$ cat src/rtl/im_pkg.sv
// Shared types and defaults for the instruction-memory fetch/loader block.
// Holds the FSM state type and the default IM geometry.
package im_pkg;

  localparam int IM_DATA_SIZE    = 32;
  localparam int IM_ADDRESS_SIZE = 10;
  localparam int IM_START        = 'h80;

  typedef enum logic {
    LOAD  = 1'b0,
    FETCH = 1'b1
  } im_state_e;

endpackage

$ cat src/rtl/im_load_cksum.sv
// Running modulo-2^data_size sum of words accepted by the loader.
// Cleared by reset; only advances while add_en is high.
module im_load_cksum
  import im_pkg::*;
#(
  parameter int data_size = IM_DATA_SIZE
) (
  input  logic                 clk,
  input  logic                 rst,
  input  logic                 add_en,
  input  logic [data_size-1:0] add_data,
  output logic [data_size-1:0] sum
);

  logic [data_size-1:0] sum_q, sum_d;

  always_comb begin
    sum_d = sum_q;
    if (add_en) sum_d = sum_q + add_data;
  end

  always_ff @(posedge clk) begin
    if (rst) sum_q <= '0;
    else     sum_q <= sum_d;
  end

  assign sum = sum_q;

endmodule

$ cat src/rtl/im_fetch_loader.sv
// IM initiator: boots the IM from a load stream, then fetches sequentially.
// Define IM_LOADER_CKSUM_EN to build the load_cksum accumulator.
module im_fetch_loader
  import im_pkg::*;
#(
  parameter int                    data_size    = IM_DATA_SIZE,
  parameter int                    address_size = IM_ADDRESS_SIZE,
  parameter logic [address_size-1:0] im_start   = address_size'(IM_START)
) (
  input  logic                    clk,
  input  logic                    rst,
  input  logic                    load_valid,
  input  logic [data_size-1:0]    load_data,
  input  logic                    load_last,
  output logic                    load_ready,
  output logic                    loaded,
  output logic [data_size-1:0]    load_cksum,
  input  logic                    fetch_stall,
  input  logic                    branch_valid,
  input  logic [address_size-1:0] branch_target,
  input  logic [data_size-1:0]    im_instruction,
  output logic [address_size-1:0] IM_address,
  output logic                    IM_read,
  output logic                    IM_write,
  output logic                    IM_enable,
  output logic [data_size-1:0]    IMin,
  output logic [data_size-1:0]    inst,
  output logic [address_size-1:0] inst_pc,
  output logic                    inst_valid
);

  im_state_e state_q, state_d;
  logic [address_size-1:0] wr_ptr_q, wr_ptr_d;
  logic [address_size-1:0] pc_q, pc_d;
  logic [address_size-1:0] inst_pc_q, inst_pc_d;
  logic inst_valid_q, inst_valid_d;
  logic live_q, live_d;
  logic accept;
  logic ptr_full;

  // live_q keeps the loader quiet for the first cycle after reset
  assign load_ready = live_q && (state_q == LOAD);
  assign loaded     = (state_q == FETCH);
  assign accept     = load_valid && load_ready;
  assign ptr_full   = (wr_ptr_q == '1);
  assign inst       = im_instruction;
  assign inst_pc    = inst_pc_q;
  assign inst_valid = inst_valid_q;

  always_comb begin
    state_d      = state_q;
    wr_ptr_d     = wr_ptr_q;
    pc_d         = pc_q;
    inst_pc_d    = inst_pc_q;
    inst_valid_d = inst_valid_q;
    live_d       = 1'b1;
    IM_address   = '0;
    IM_read      = 1'b0;
    IM_write     = 1'b0;
    IM_enable    = 1'b0;
    IMin         = '0;
    unique case (state_q)
      LOAD: begin
        if (accept) begin
          IM_enable  = 1'b1;
          IM_write   = 1'b1;
          IM_address = wr_ptr_q;
          IMin       = load_data;
          if (!ptr_full) wr_ptr_d = wr_ptr_q + address_size'(1);
          if (load_last || ptr_full) state_d = FETCH;
        end
      end
      FETCH: begin
        IM_read    = 1'b1;
        IM_address = pc_q;
        IM_enable  = !fetch_stall || branch_valid;
        // a branch squashes the wrong-path read issued this cycle
        if (branch_valid) begin
          pc_d         = branch_target;
          inst_valid_d = 1'b0;
        end else if (!fetch_stall) begin
          inst_pc_d    = pc_q;
          pc_d         = pc_q + address_size'(1);
          inst_valid_d = 1'b1;
        end
      end
    endcase
  end

  always_ff @(posedge clk) begin
    if (rst) begin
      state_q      <= LOAD;
      wr_ptr_q     <= im_start;
      pc_q         <= im_start;
      inst_pc_q    <= '0;
      inst_valid_q <= 1'b0;
      live_q       <= 1'b0;
    end else begin
      state_q      <= state_d;
      wr_ptr_q     <= wr_ptr_d;
      pc_q         <= pc_d;
      inst_pc_q    <= inst_pc_d;
      inst_valid_q <= inst_valid_d;
      live_q       <= live_d;
    end
  end

`ifdef IM_LOADER_CKSUM_EN
  im_load_cksum #(
    .data_size (data_size)
  ) u_cksum (
    .clk      (clk),
    .rst      (rst),
    .add_en   (accept),
    .add_data (load_data),
    .sum      (load_cksum)
  );
`else
  assign load_cksum = '0;
`endif

endmodule

$ cat config.mk
export PLATFORM = ihp-sg13g2
export DESIGN_NAME = im_fetch_loader
export DESIGN_NICKNAME = d
export VERILOG_FILES = /design/src/rtl/im_pkg.sv /design/src/rtl/im_load_cksum.sv /design/src/rtl/im_fetch_loader.sv
export SDC_FILE = /design/constraint.sdc
export NUM_CORES = 1
export LEC_CHECK = 0
export BUFFER_PORTS_ARGS = -buffer_cell sg13g2_buf_2
export CORE_UTILIZATION = 35
export DETAILED_ROUTE_END_ITERATION = 16
export PLACE_DENSITY = 0.69
export SLEW_MARGIN = 20
export SYNTH_ARGS = -nofsm -noshare
export SYNTH_HDL_FRONTEND = slang
export SYNTH_SLANG_ARGS = --single-unit
$ cat constraint.sdc
create_clock -name clk -period 1.57 [get_ports clk]
set_input_delay 0.157 -clock clk [delete_from_list [all_inputs] [get_ports clk]]
set_output_delay 0.157 -clock clk [all_outputs]
set_load 0.02 [all_outputs]
# --- After elaboration in Yosys (flattened, before gate mapping) ---
# Index checks and enable logic that the tools add are counted.
totals:
  register_bits: 33
  latchBits: 0
  ramBits: 0
  rom_bits: 0
  output_inout_bits: 122
  word_cells: 38
  n_memories: 0
op_classes:
  addsub: 2
  mul: 0
  div: 0
  order_cmp: 0
  eq_ne: 2
  shift: 0
  muxes: 16
  bitwise: 4
  reduce_logical: 8
op_table:
  columns: ["operator", "n"]
  rows:
  - ["$mux 32", 2]
  - ["$mux 10", 3]
  - ["$add 10x1->10 const B", 2]
  - ["$pmux 10 s2", 1]
  - ["$eq 10x10->1 const B", 1]
  - ["$mux 1", 9]
  - ["$reduce_and 3->1", 2]
  - ["$not 1->1", 4]
  - ["$logic_and 1x1->1", 2]
  - ["$logic_or 1x1->1", 2]
  - ["$ne 2x1->1 const B", 1]
  - ["$pmux 1 s2", 1]
  - ["$reduce_and 2->1", 1]
  - ["$logic_not 1->1", 1]

# --- Longest topological paths before layout ---
# Gate-level depths: netlist (run 1).
logic_depth:
  word_depth: 5
  ltp_mapped: 6

# --- Least setup slack after synthesis (run 1) ---
# Ideal clock, no wire load.
synth_timing:
  kind: "register -> output"
  from: "register state_q (netlist: loaded)"
  to: "output port IMin[22]"
  arrival_ps: 916
  required_ps: 1413
  path_slack_ps: 497
  stages_incl_launch_ff: 6
  path_buffers: 2
  path_cell_list: "dfrbpq_1 > nand3b_1 > buf_2 > inv_2 > buf_1 > and2_1"
synth_between:
  elab_chain_cells: 5
synth_rtl:
  columns: ["item", "line_no", "rtl"]
  rows:
  - ["from (decl)", "im_fetch_loader.sv:32", "im_state_e state_q, state_d;"]
  - ["from (signal assigned)", "im_fetch_loader.sv:99", "state_q <= state_d;"]
  - ["$not 1->1", null, null]
  - ["$logic_and 1x1->1", "im_fetch_loader.sv:42", "assign load_ready = live_q && (state_q == LOAD);"]
  - ["$logic_and 1x1->1", "im_fetch_loader.sv:44", "assign accept = load_valid && load_ready;"]
  - ["$mux 32", "im_fetch_loader.sv:64", "if (accept) begin"]
  - ["$mux 32 (*)", "im_fetch_loader.sv:62", "unique case (state_q)"]
  - ["to (decl)", "im_fetch_loader.sv:26", "output logic [data_size-1:0] IMin,"]
# Every way passes the cells marked *; elsewhere a longest branch is shown, timed or not.

# --- Final worst setup path (run 1) ---
layout_timing:
  from: "register state_q (netlist: loaded)"
  to: "output port IM_address[2]"
layout_between:
  elab_chain_cells: 5
layout_rtl:
  columns: ["item", "line_no", "rtl"]
  rows:
  - ["$not 1->1", null, null]
  - ["$logic_and 1x1->1", "im_fetch_loader.sv:42", null]
  - ["$logic_and 1x1->1", "im_fetch_loader.sv:44", null]
  - ["$mux 10", "im_fetch_loader.sv:64", null]
  - ["$pmux 10 s2 (*)", "im_fetch_loader.sv:62", null]
  - ["to (decl)", "im_fetch_loader.sv:22", "output logic [address_size-1:0] IM_address,"]
# Marked as above.

==> results.tsv, run 1 <==
stage	metric	value	unit
synthesis	synth_cells	332	
clock_network	cts_root_buffer	buf_4	
routing	vias_per_cell	5.05	
setup_path	worst-path-buf-inv	5	
die	rows	28	
clock_network	path_clk_slew	0.04	ns
setup_path	crit_family	buffers and inverters	
placement	port-buffer-count	105	
die	core-area	0.0115	sq mm
sta	slew_headroom	86.4	%
final_layout	drive_gt1_share	26.8	%
clock_network	cts_sinks	33	
routing	wl_metal3	4580	um
clock_network	clockBufferDepth	2	
routing	dr.pass1.iters	4	
die	start_util	36.3	%
synthesis	netlist_area	0.00419	sq mm
synthesis	netlist.top_cell.by_area	dfrbpq_1	
synthesis	synth.distinct_cells	31	
worst_hold_path	worstHoldPathType	in -> reg	
placement	place.gp.congestion	0.514	
sta	drv_slew	0	
final_layout	area_delta_synth_final	27.2	%
clock_network	clk_latency	0.23	ns
die	die_h	144	um
final_layout	multi_input_area	0.00185	sq mm
setup_path	start_kind	flop	
setup_path	end_kind	primary output	
routing	wirelength	11100	um
setup_path	max_stage_delay	0.24	ns
power_and_ir_drop	cellPowerDensity	345	mW/mm^2
power_and_ir_drop	p_leak	0.403	uW
power_and_ir_drop	ir_worst_vdd	4.84	mV
setup_path	r2r_slack	0.43	ns
global_routing	grt_pass1_vias	2405	
sta	finalSetupViolations	0	
outcome	status	complete, no violations	
synthesis	avgSynthCellArea	12.6	sq um
sta	fin_crit_sh	89.9	%
sta	rsz0062_at_grt	false	
final_layout	nets	531	
sta	fmax	0.708	GHz
final_layout	fin_cells	456	
routing	ant_nets	0	
final_layout	n_antenna_cell	0	
synthesis	yosysTopAreaCellShare	38.6	%
clock_network	cts_buffers	9	
run	maxCapViolations	0	
final_layout	finalCoreUtilization	46.2	%
setup_path	crit_fanout	8	
setup_path	crit_arrival	1.25	ns
routing	wl_per_cell	24.3	um
sta	drv_fanout	0	
routing	vias	2301	
clock_network	ctsResizeCount	0	
setup_path	path_common_cell	buf_1	
synthesis	yosys_warnings	1	
sta	period_needed	1.41	ns
global_routing	grt_overflow	0	
global_routing	grt_use_total	7.13	%
sta	tns	0	ns
clock_network	postCtsHoldBufs	0	
sta	hold_ws	0.0955	ns
die	io_pins	202	
global_routing	antenna_found_initial	0	
routing	drt_iter0_drc	136	
synthesis	synth-seq-area-share	38.6	%
routing	route.metal4.wl	162	um
sta	finalClockSkew	0.00524	ns
clock_network	tritoncts	done	
placement	dp_hpwl	9330	um
synthesis	synth-seq-cells	33	
final_layout	seq_area	0.00162	sq mm
final_layout	fin_area	0.00533	sq mm
clock_network	cts_max_level	3	
die	die_area	0.0209	sq mm
setup_path	crit_chain	nand3b_1 -> inv_2 -> buf_1 -> buf_1 -> a22oi_1 -> inv_1 -> buf_2	
routing	drc	0	
setup_path	required	1.41	ns
synthesis	yosys-top-cells-area	dfrbpq_1, buf_1, and2_1	
sta	worst_pin_slew	0.341	ns
routing	metal2_length	6350	um
die	die_w	144	um
setup_path	cp_slowest_cell	dfrbpq_1	
setup_path	crit_type	reg -> out	
die	taps	0	
placement	place_inst	440	
global_routing	grt_max_degree	9	
global_routing	grt_pass1_wl	16800	um
final_layout	fill_cells	750	
sta	hold_viol	0	
placement	post_dp_cell_area	0.00516	sq mm
clock_network	post-cts-setup-buffers	0	
[cell usage after synthesis (all sizes together)]
master,count
inv,21
tiehi,1
mux2,4
or3,1
a221oi,1
nand3b,2
dfrbpq,33
nand4,3
a22oi,14
nor4,9
a21o,1
nor2,16
nand2b,5
nand3,6
o21ai,15
and3,2
and4,2
or2,5
and2,40
nand2,27
nor2b,3
buf,82
a21oi,27
tielo,1
nor3,11
[metal layers]
metal   up-vias  global-route usage, %  share of wire (%)
Metal5        -                      0                  0
Metal4        0                 0.0438                1.5
Metal3       28                   10.5                 41
Metal2     1036                   19.0                 57
Metal1     1237                      -                  -
[per-stage QoR]
step,power [uW],worst slack (ns)
floorplan,1370,0.497
global placement,1410,0.456
detailed placement,1410,0.406
CTS,1850,0.155
global route,1920,0.0192
finish,1840,0.158
[final timing paths]
kind | from | endpoint | depth (start not counted)
hold reg to reg | inst_pc[0]$_SDFFE_PP0P_ | inst_pc[0]$_SDFFE_PP0P_ | 2
setup / recovery | loaded$_SDFF_PP0_ | IM_address[2] | 7
setup reg to reg | loaded$_SDFF_PP0_ | wr_ptr_q[6]$_SDFFE_PP0P_ | 5
hold / removal | rst | loaded$_SDFF_PP0_ | 2
[where the power goes]
group | total [uW] | internal, uW | switching [uW]
combinational | 245 | 89.2 | 156
sequential | 1160 | 1150 | 12.4
clock | 436 | 223 | 212
[flip-flops by register name (all words and copies together), names as in the netlist]
name / flops
inst_pc: 10
loaded: 1
live_q: 1
wr_ptr_q: 10
inst_valid: 1
pc_q: 10
[cells by family (layout without fill, tap and decap cells)]
| group | Yosys count | after routing | synth area share [%] |
|---|---|---|---|
| other cells | 2 | 65 | 0.346 |
| simple gates | 132 | 132 | 28.9 |
| buf+inv | 103 | 164 | 17.1 |
| mux | 4 | 4 | 1.73 |
| compound gates | 58 | 58 | 13.4 |
| flops | 33 | 33 | 38.6 |
[layout by cell type (no fill, tap or decap), drive strengths merged, types with 5 or more instances in the layout]
cell type    n
tiehi       33
or2          5
inv         28
nor2        16
a21oi       27
nand2b       5
and2        40
tielo       32
nor4         9
nand3        6
buf        136
a22oi       14
nand2       27
dfrbpq      33
nor3        11
o21ai       15
[worst reg2reg max path: cells and delay by family (launching register included)]
family	cells	stage delay, ns
buffers and inverters	1	0.18
and+or+nand+nor	4	0.60
DFF	1	0.24
[layout make-up]
cell class              count  area share, %
multi-input cells         194           34.6
flip-flops and latches     33           30.3
repair buffers            127           20.9
tie cells                  65           8.85
clock buffers               9           2.45
inverters                  21           2.18
clock inverters             7          0.715
Note: power is estimated with default switching activity, not from simulation.
==> run 2, diff against run 1 <==
--- a/config.mk
+++ b/config.mk
@@ -6,9 +6,12 @@
 export NUM_CORES = 1
 export LEC_CHECK = 0
 export BUFFER_PORTS_ARGS = -buffer_cell sg13g2_buf_2
-export CORE_UTILIZATION = 35
+export CELL_PAD_IN_SITES_DETAIL_PLACEMENT = 0
+export CELL_PAD_IN_SITES_GLOBAL_PLACEMENT = 1
+export CORE_UTILIZATION = 31
+export CTS_CLUSTER_DIAMETER = 40
 export DETAILED_ROUTE_END_ITERATION = 16
-export PLACE_DENSITY = 0.69
+export PLACE_DENSITY_LB_ADDON = 0.1
 export SLEW_MARGIN = 20
 export SYNTH_ARGS = -nofsm -noshare
 export SYNTH_HDL_FRONTEND = slang
==> run 2 against run 1 <==
Fmax is 3.5% higher. Via count grew 0.70%. Core utilization down 5.6 points. Critical path depth is the same. Largest power group unchanged.
==> results.tsv, run 2 (synthesis results as in run 1) <==
stage	metric	value	unit	change
setup_path	r2r_slack	0.36	ns	-0.07 ns
global_routing	metal2_usage	17.8	%	-1.2 points
sta	slew_headroom	83.6	%	-2.8 points
final_layout	finalCoreUtilization	40.6	%	-5.6 points
clock_network	cts_max_level	3		unchanged
final_layout	multi_input_area	0.00185	sq mm	unchanged
sta	period_needed	1.36	ns	-0.0480 ns
clock_network	cts_buffers	9		unchanged
global_routing	grt_pass1_wl	17500	um	+4.5%
placement	place.gp.congestion	0.562		+9.4%
sta	tns	0	ns	unchanged
setup_path	start_kind	flop		
clock_network	postCtsHoldBufs	0		unchanged
clock_network	post-cts-setup-buffers	0		unchanged
power_and_ir_drop	p_leak	0.497	uW	+23%
die	die_area	0.0229	sq mm	+9.7%
worst_hold_path	hold_depth	2		unchanged
placement	dp_hpwl	9700	um	+3.9%
sta	setup_slack	0.206	ns	+0.0480 ns
setup_path	regToRegEndpoint	pc_q[8]$_SDFFE_PP0P_		
clock_network	path_clk_slew	0.04	ns	about the same
final_layout	area_delta_synth_final	27.1	%	
die	rows	30		+7.1%
setup_path	required	1.41	ns	about the same
setup_path	reg2reg_depth	4		-1
worst_hold_path	whs_endpoint	loaded$_SDFF_PP0_		
routing	route.metal4.wl	161	um	-0.62%
clock_network	cts_sinks	33		unchanged
clock_network	cts_root_buffer	buf_4		
routing	drc	0		unchanged
setup_path	end_kind	primary output		
final_layout	layout_commonest_cell	buf_2		
routing	vias	2317		+0.70%
sta	finalSetupViolations	0		unchanged
routing	metal2_length	6500	um	+2.4%
sta	fin_crit_sh	86.9	%	-3.1 points
die	die_w	151	um	+4.7%
worst_hold_path	worstHoldPathType	in -> reg		
routing	dr.pass1.iters	4		unchanged
sta	fmax	0.733	GHz	+3.5%
final_layout	layout_common_cells	buf_2, and2_1, dfrbpq_1, tiehi, tielo		
setup_path	crit_type	reg -> out		
routing	vias_per_cell	5.09		+0.92%
die	start_util	32.0	%	-4.4 points
worst_hold_path	hp-start	rst		
sta	drv_fanout	0		unchanged
global_routing	grt_pass1_vias	2448		+1.8%
final_layout	seq_area	0.00162	sq mm	unchanged
routing	wl_per_cell	25.6	um	+5.3%
clock_network	ctsResizeCount	0		unchanged
sta	hold_viol	0		unchanged
global_routing	use_metal3	10.5	%	-0.016 points
routing	ant_nets	0		unchanged
sta	rsz0062_at_grt	false		
global_routing	busiest_layer	Metal2		
power_and_ir_drop	fin_total_pwr	1850	uW	+0.56%
global_routing	antenna_found_initial	0		unchanged
global_routing	grt_overflow	0		unchanged
routing	wirelength	11700	um	+5.0%
routing	drt_iter0_drc	104		-24%
global_routing	globalRoutemetal4Util	0.0396	%	-0.0042 points
final_layout	n_antenna_cell	0		unchanged
clock_network	clk_latency	0.22	ns	about the same
global_routing	grt_use_total	6.87	%	-0.25 points
setup_path	r2r_start	pc_q[2]$_SDFFE_PP0P_		
power_and_ir_drop	ir_worst_vdd	3.48	mV	-28%
placement	port-buffer-count	105		unchanged
sta	worst_pin_slew	0.410	ns	+0.0695 ns
global_routing	grt_max_degree	9		unchanged
sta	finalClockSkew	0.00420	ns	-0.00104 ns
power_and_ir_drop	cellPowerDensity	347	mW/mm^2	+0.69%
die	die_h	151	um	+4.7%
die	taps	0		unchanged
final_layout	nets	530		-0.19%
die	core-area	0.0131	sq mm	+14%
clock_network	tritoncts	done		
setup_path	crit_arrival	1.21	ns	-0.04 ns
run	maxCapViolations	0		unchanged
sta	drv_slew	0		unchanged
outcome	status	complete, no violations		
die	io_pins	202		unchanged
setup_path	crit_fanout	8		unchanged
clock_network	clockBufferDepth	2		unchanged
placement	place_ws	0.394	ns	-0.0118 ns
routing	wl_metal3	4990	um	+8.9%
final_layout	fill_cells	893		+19%
final_layout	drive_gt1_share	26.8	%	+0.059 points
-- run 2: cell count changes in the layout (fill, tap and decap cells not counted), sizes merged --
cell  delta
buf      -1
-- run 2: cell type report --
class,count,share of cell area [%]
repair buffers,126,20.8
inverters,21,2.18
clock inverters,7,0.716
tie cells,65,8.86
flip-flops and latches,33,30.4
multi-input cells,194,34.7
clock buffers,9,2.45
-- run 2: how the worst max path moves through the flow --
stage	start	endpoint	slack, ns	depth (start not counted)
after floorplan	loaded$_SDFF_PP0_	IMin[22]	0.50	5
after global placement	pc_q[2]$_SDFFE_PP0P_	pc_q[7]$_SDFFE_PP1P_	0.43	4
after detailed placement	pc_q[2]$_SDFFE_PP0P_	pc_q[8]$_SDFFE_PP0P_	0.39	4
after CTS	loaded$_SDFF_PP0_	IMin[12]	0.18	6
after global routing	loaded$_SDFF_PP0_	IMin[12]	0.06	6
final	loaded$_SDFF_PP0_	IM_address[4]	0.21	7
-- run 2: per-stage QoR --
stage          hold slack, ns  cells  area, sq um
4_1_cts                 0.113    455         5330
6_report                0.114    455         5330
3_3_place_gp            0.288    439         5160
3_5_place_dp            0.290    439         5160
2_1_floorplan           0.278    395         4650
5_1_grt                 0.113    455         5330
-- run 2: critical path, stage by stage (launching register included) --
cell and delay [ns]:
dfrbpq_1 0.20, nand3b_1 0.14, inv_2 0.10, buf_1 0.12, buf_1 0.17, a22oi_1 0.10
inv_1 0.05, buf_2 0.10
-- run 2: routing by layer --
| layer | part of all wire (%) | vias up |
|---|---|---|
| Metal1 | - | 1235 |
| Metal2 | 56 | 1052 |
| Metal3 | 43 | 30 |
| Metal4 | 1.4 | 0 |
| Metal5 | 0 | - |
-- run 2: where the power goes --
group	internal (uW)	switching, uW
clock	223	222
sequential	1150	12.7
combinational	88.8	156
total	1460	391
==> run 3, diff against run 2 <==
==> constraint.sdc (replaced) <==
create_clock -name clk -period 1.57 [get_ports clk]
set_input_delay 0.314 -clock clk [delete_from_list [all_inputs] [get_ports clk]]
set_output_delay 0.314 -clock clk [all_outputs]
set_load 0.02 [all_outputs]
==> run 3 against run 2 <==
Critical path depth shrank 1. Sequential share of layout area shrank 0.16 points. Total power grew 0.90%. Fmax shrank 4.7%. Non-clock buffer count grew 3. Core utilization grew 0.26 points. Wire length shrank 0.13%. Clock-buffer cell count is the same. Register-to-register slack lost 0.03 ns. Via count shrank 0.35%. Combinational power is essentially flat. Largest power group unchanged.
==> results.tsv, run 3 (synthesis results as in run 1) <==
stage	metric	value	unit	change
global_routing	grt_use_total	6.89	%	+0.021 points
run	maxCapViolations	0		unchanged
clock_network	cts_root_buffer	buf_4		
final_layout	fin_area	0.00536	sq mm	+0.65%
die	die_area	0.0229	sq mm	unchanged
global_routing	grt_pass1_vias	2449		+0.041%
routing	ant_nets	0		unchanged
sta	hold_viol	0		unchanged
sta	period_needed	1.43	ns	+0.0665 ns
routing	wl_per_cell	25.4	um	-0.78%
setup_path	end_kind	primary output		
routing	vias	2309		-0.35%
global_routing	globalRoutemetal4Util	0.0396	%	unchanged
sta	worst_pin_slew	0.285	ns	-0.125 ns
setup_path	crit_arrival	1.12	ns	-0.09 ns
power_and_ir_drop	p_leak	0.493	uW	-0.62%
clock_network	clk_latency	0.23	ns	about the same
final_layout	drive_gt1_share	28.2	%	+1.4 points
clock_network	post-cts-setup-buffers	0		unchanged
final_layout	fill_cells	912		+2.1%
setup_path	reg2reg_depth	7		+3
sta	drv_fanout	0		unchanged
global_routing	grt_max_degree	9		unchanged
clock_network	cts_buffers	9		unchanged
placement	place.gp.congestion	0.571		+1.5%
global_routing	metal2_usage	17.8	%	-0.020 points
routing	dr.pass1.iters	4		unchanged
worst_hold_path	worstHoldPathType	in -> reg		
clock_network	cts_max_level	3		unchanged
power_and_ir_drop	cellPowerDensity	348	mW/mm^2	+0.26%
setup_path	crit_fanout	8		unchanged
routing	vias_per_cell	5.04		-1.0%
final_layout	multi_input_area	0.00185	sq mm	unchanged
clock_network	clockBufferDepth	2		unchanged
clock_network	tritoncts	done		
setup_path	required	1.26	ns	-0.15 ns
routing	wirelength	11600	um	-0.13%
sta	finalSetupViolations	0		unchanged
routing	drc	0		unchanged
worst_hold_path	hold_depth	2		unchanged
setup_path	start_kind	flop		
placement	post_dp_cell_area	0.00518	sq mm	+0.53%
setup_path	regToRegEndpoint	pc_q[9]$_SDFFE_PP0P_		
sta	tns	0	ns	unchanged
global_routing	use_metal3	10.6	%	+0.090 points
die	taps	0		unchanged
sta	fmax	0.699	GHz	-4.7%
worst_hold_path	whs_endpoint	wr_ptr_q[9]$_SDFFE_PP0P_		
global_routing	grt_overflow	0		unchanged
placement	port-buffer-count	105		unchanged
final_layout	n_antenna_cell	0		unchanged
die	die_h	151	um	unchanged
sta	finalClockSkew	0.00365	ns	-0.000553 ns
final_layout	area_delta_synth_final	27.9	%	
outcome	status	complete, no violations		
final_layout	layout_commonest_cell	buf_2		
die	die_w	151	um	unchanged
setup_path	r2r_slack	0.33	ns	-0.03 ns
sta	rsz0062_at_grt	false		
global_routing	busiest_layer	Metal2		
clock_network	path_clk_slew	0.04	ns	about the same
sta	slew_headroom	88.6	%	+5.0 points
final_layout	layout_common_cells	buf_2, and2_1, tiehi		
sta	drv_slew	0		unchanged
clock_network	cts_sinks	33		unchanged
power_and_ir_drop	ir_worst_vdd	4.09	mV	+18%
global_routing	grt_pass1_wl	17500	um	-0.37%
die	rows	30		unchanged
die	io_pins	202		unchanged
setup_path	r2r_start	loaded$_SDFF_PP0_		
final_layout	nets	533		+0.57%
sta	fin_crit_sh	91.1	%	+4.2 points
final_layout	seq_area	0.00162	sq mm	+0.11%
worst_hold_path	hp-start	rst		
die	core-area	0.0131	sq mm	unchanged
die	start_util	32.0	%	unchanged
routing	drt_iter0_drc	158		+52%
placement	dp_hpwl	9710	um	+0.14%
global_routing	antenna_found_initial	0		unchanged
setup_path	crit_type	reg -> out		
## run 3: final cells by class
type / instances / area share (%)
Clock inverter: 7 / 0.711
Sequential cell: 33 / 30.2
Inverter: 21 / 2.17
Clock buffer: 9 / 2.44
Timing Repair Buffer: 129 / 21.3
Multi-Input combinational cell: 194 / 34.4
Tie cell: 65 / 8.80
## run 3: repair_timing
| item | 4_1_cts | 5_1_grt |
|---|---|---|
| resized for setup | 0 | 4 |
| setup endpoints to repair | 0 | 24 |
| endpoints found under the hold margin | 0 | 0 |
| hold buffers | 0 | 0 |
## run 3: layer usage
metal / wire length [um] / vias to the layer above
Metal3: 4910 / 33
Metal4: 139 / 0
Metal1: - / 1240
Metal5: 0 / -
Metal2: 6590 / 1036
## run 3: through the flow
step | cells | total power (uW) | hold slack (ns) | util (%) | setup WS [ns]
floorplan | 395 | 1370 | 0.282 | - | 0.314
global placement | 442 | 1420 | 0.289 | 39.5 | 0.238
detailed placement | 442 | 1420 | 0.290 | 39.5 | 0.203
CTS | 458 | 1880 | 0.244 | 40.8 | 0.0372
global route | 458 | 1950 | 0.239 | 40.9 | 0.0105
finish | 458 | 1870 | 0.249 | 40.9 | 0.140
## run 3: worst max-delay path by stage
| stage | startpoint | endpoint | slack, ns | cells past startpoint |
|---|---|---|---|---|
| global route | loaded$_SDFF_PP0_ | IMin[26] | 0.01 | 6 |
| CTS | loaded$_SDFF_PP0_ | IMin[23] | 0.04 | 6 |
| detailed placement | load_valid | IMin[23] | 0.20 | 7 |
| global placement | load_valid | IMin[19] | 0.24 | 7 |
| finish | loaded$_SDFF_PP0_ | IMin[26] | 0.14 | 6 |
| floorplan | load_valid | IMin[22] | 0.31 | 5 |
## run 3: critical path, stage by stage (launching register included)
cell      delay, ns
dfrbpq_2       0.22
nand3b_1       0.14
inv_2          0.09
buf_2          0.12
buf_2          0.12
and2_1         0.10
buf_2          0.10
## run 3: where the power goes
group	switching [uW]	internal, uW	total, uW
logic	155	91.5	247
registers	13.6	1150	1160
clock network	236	224	460
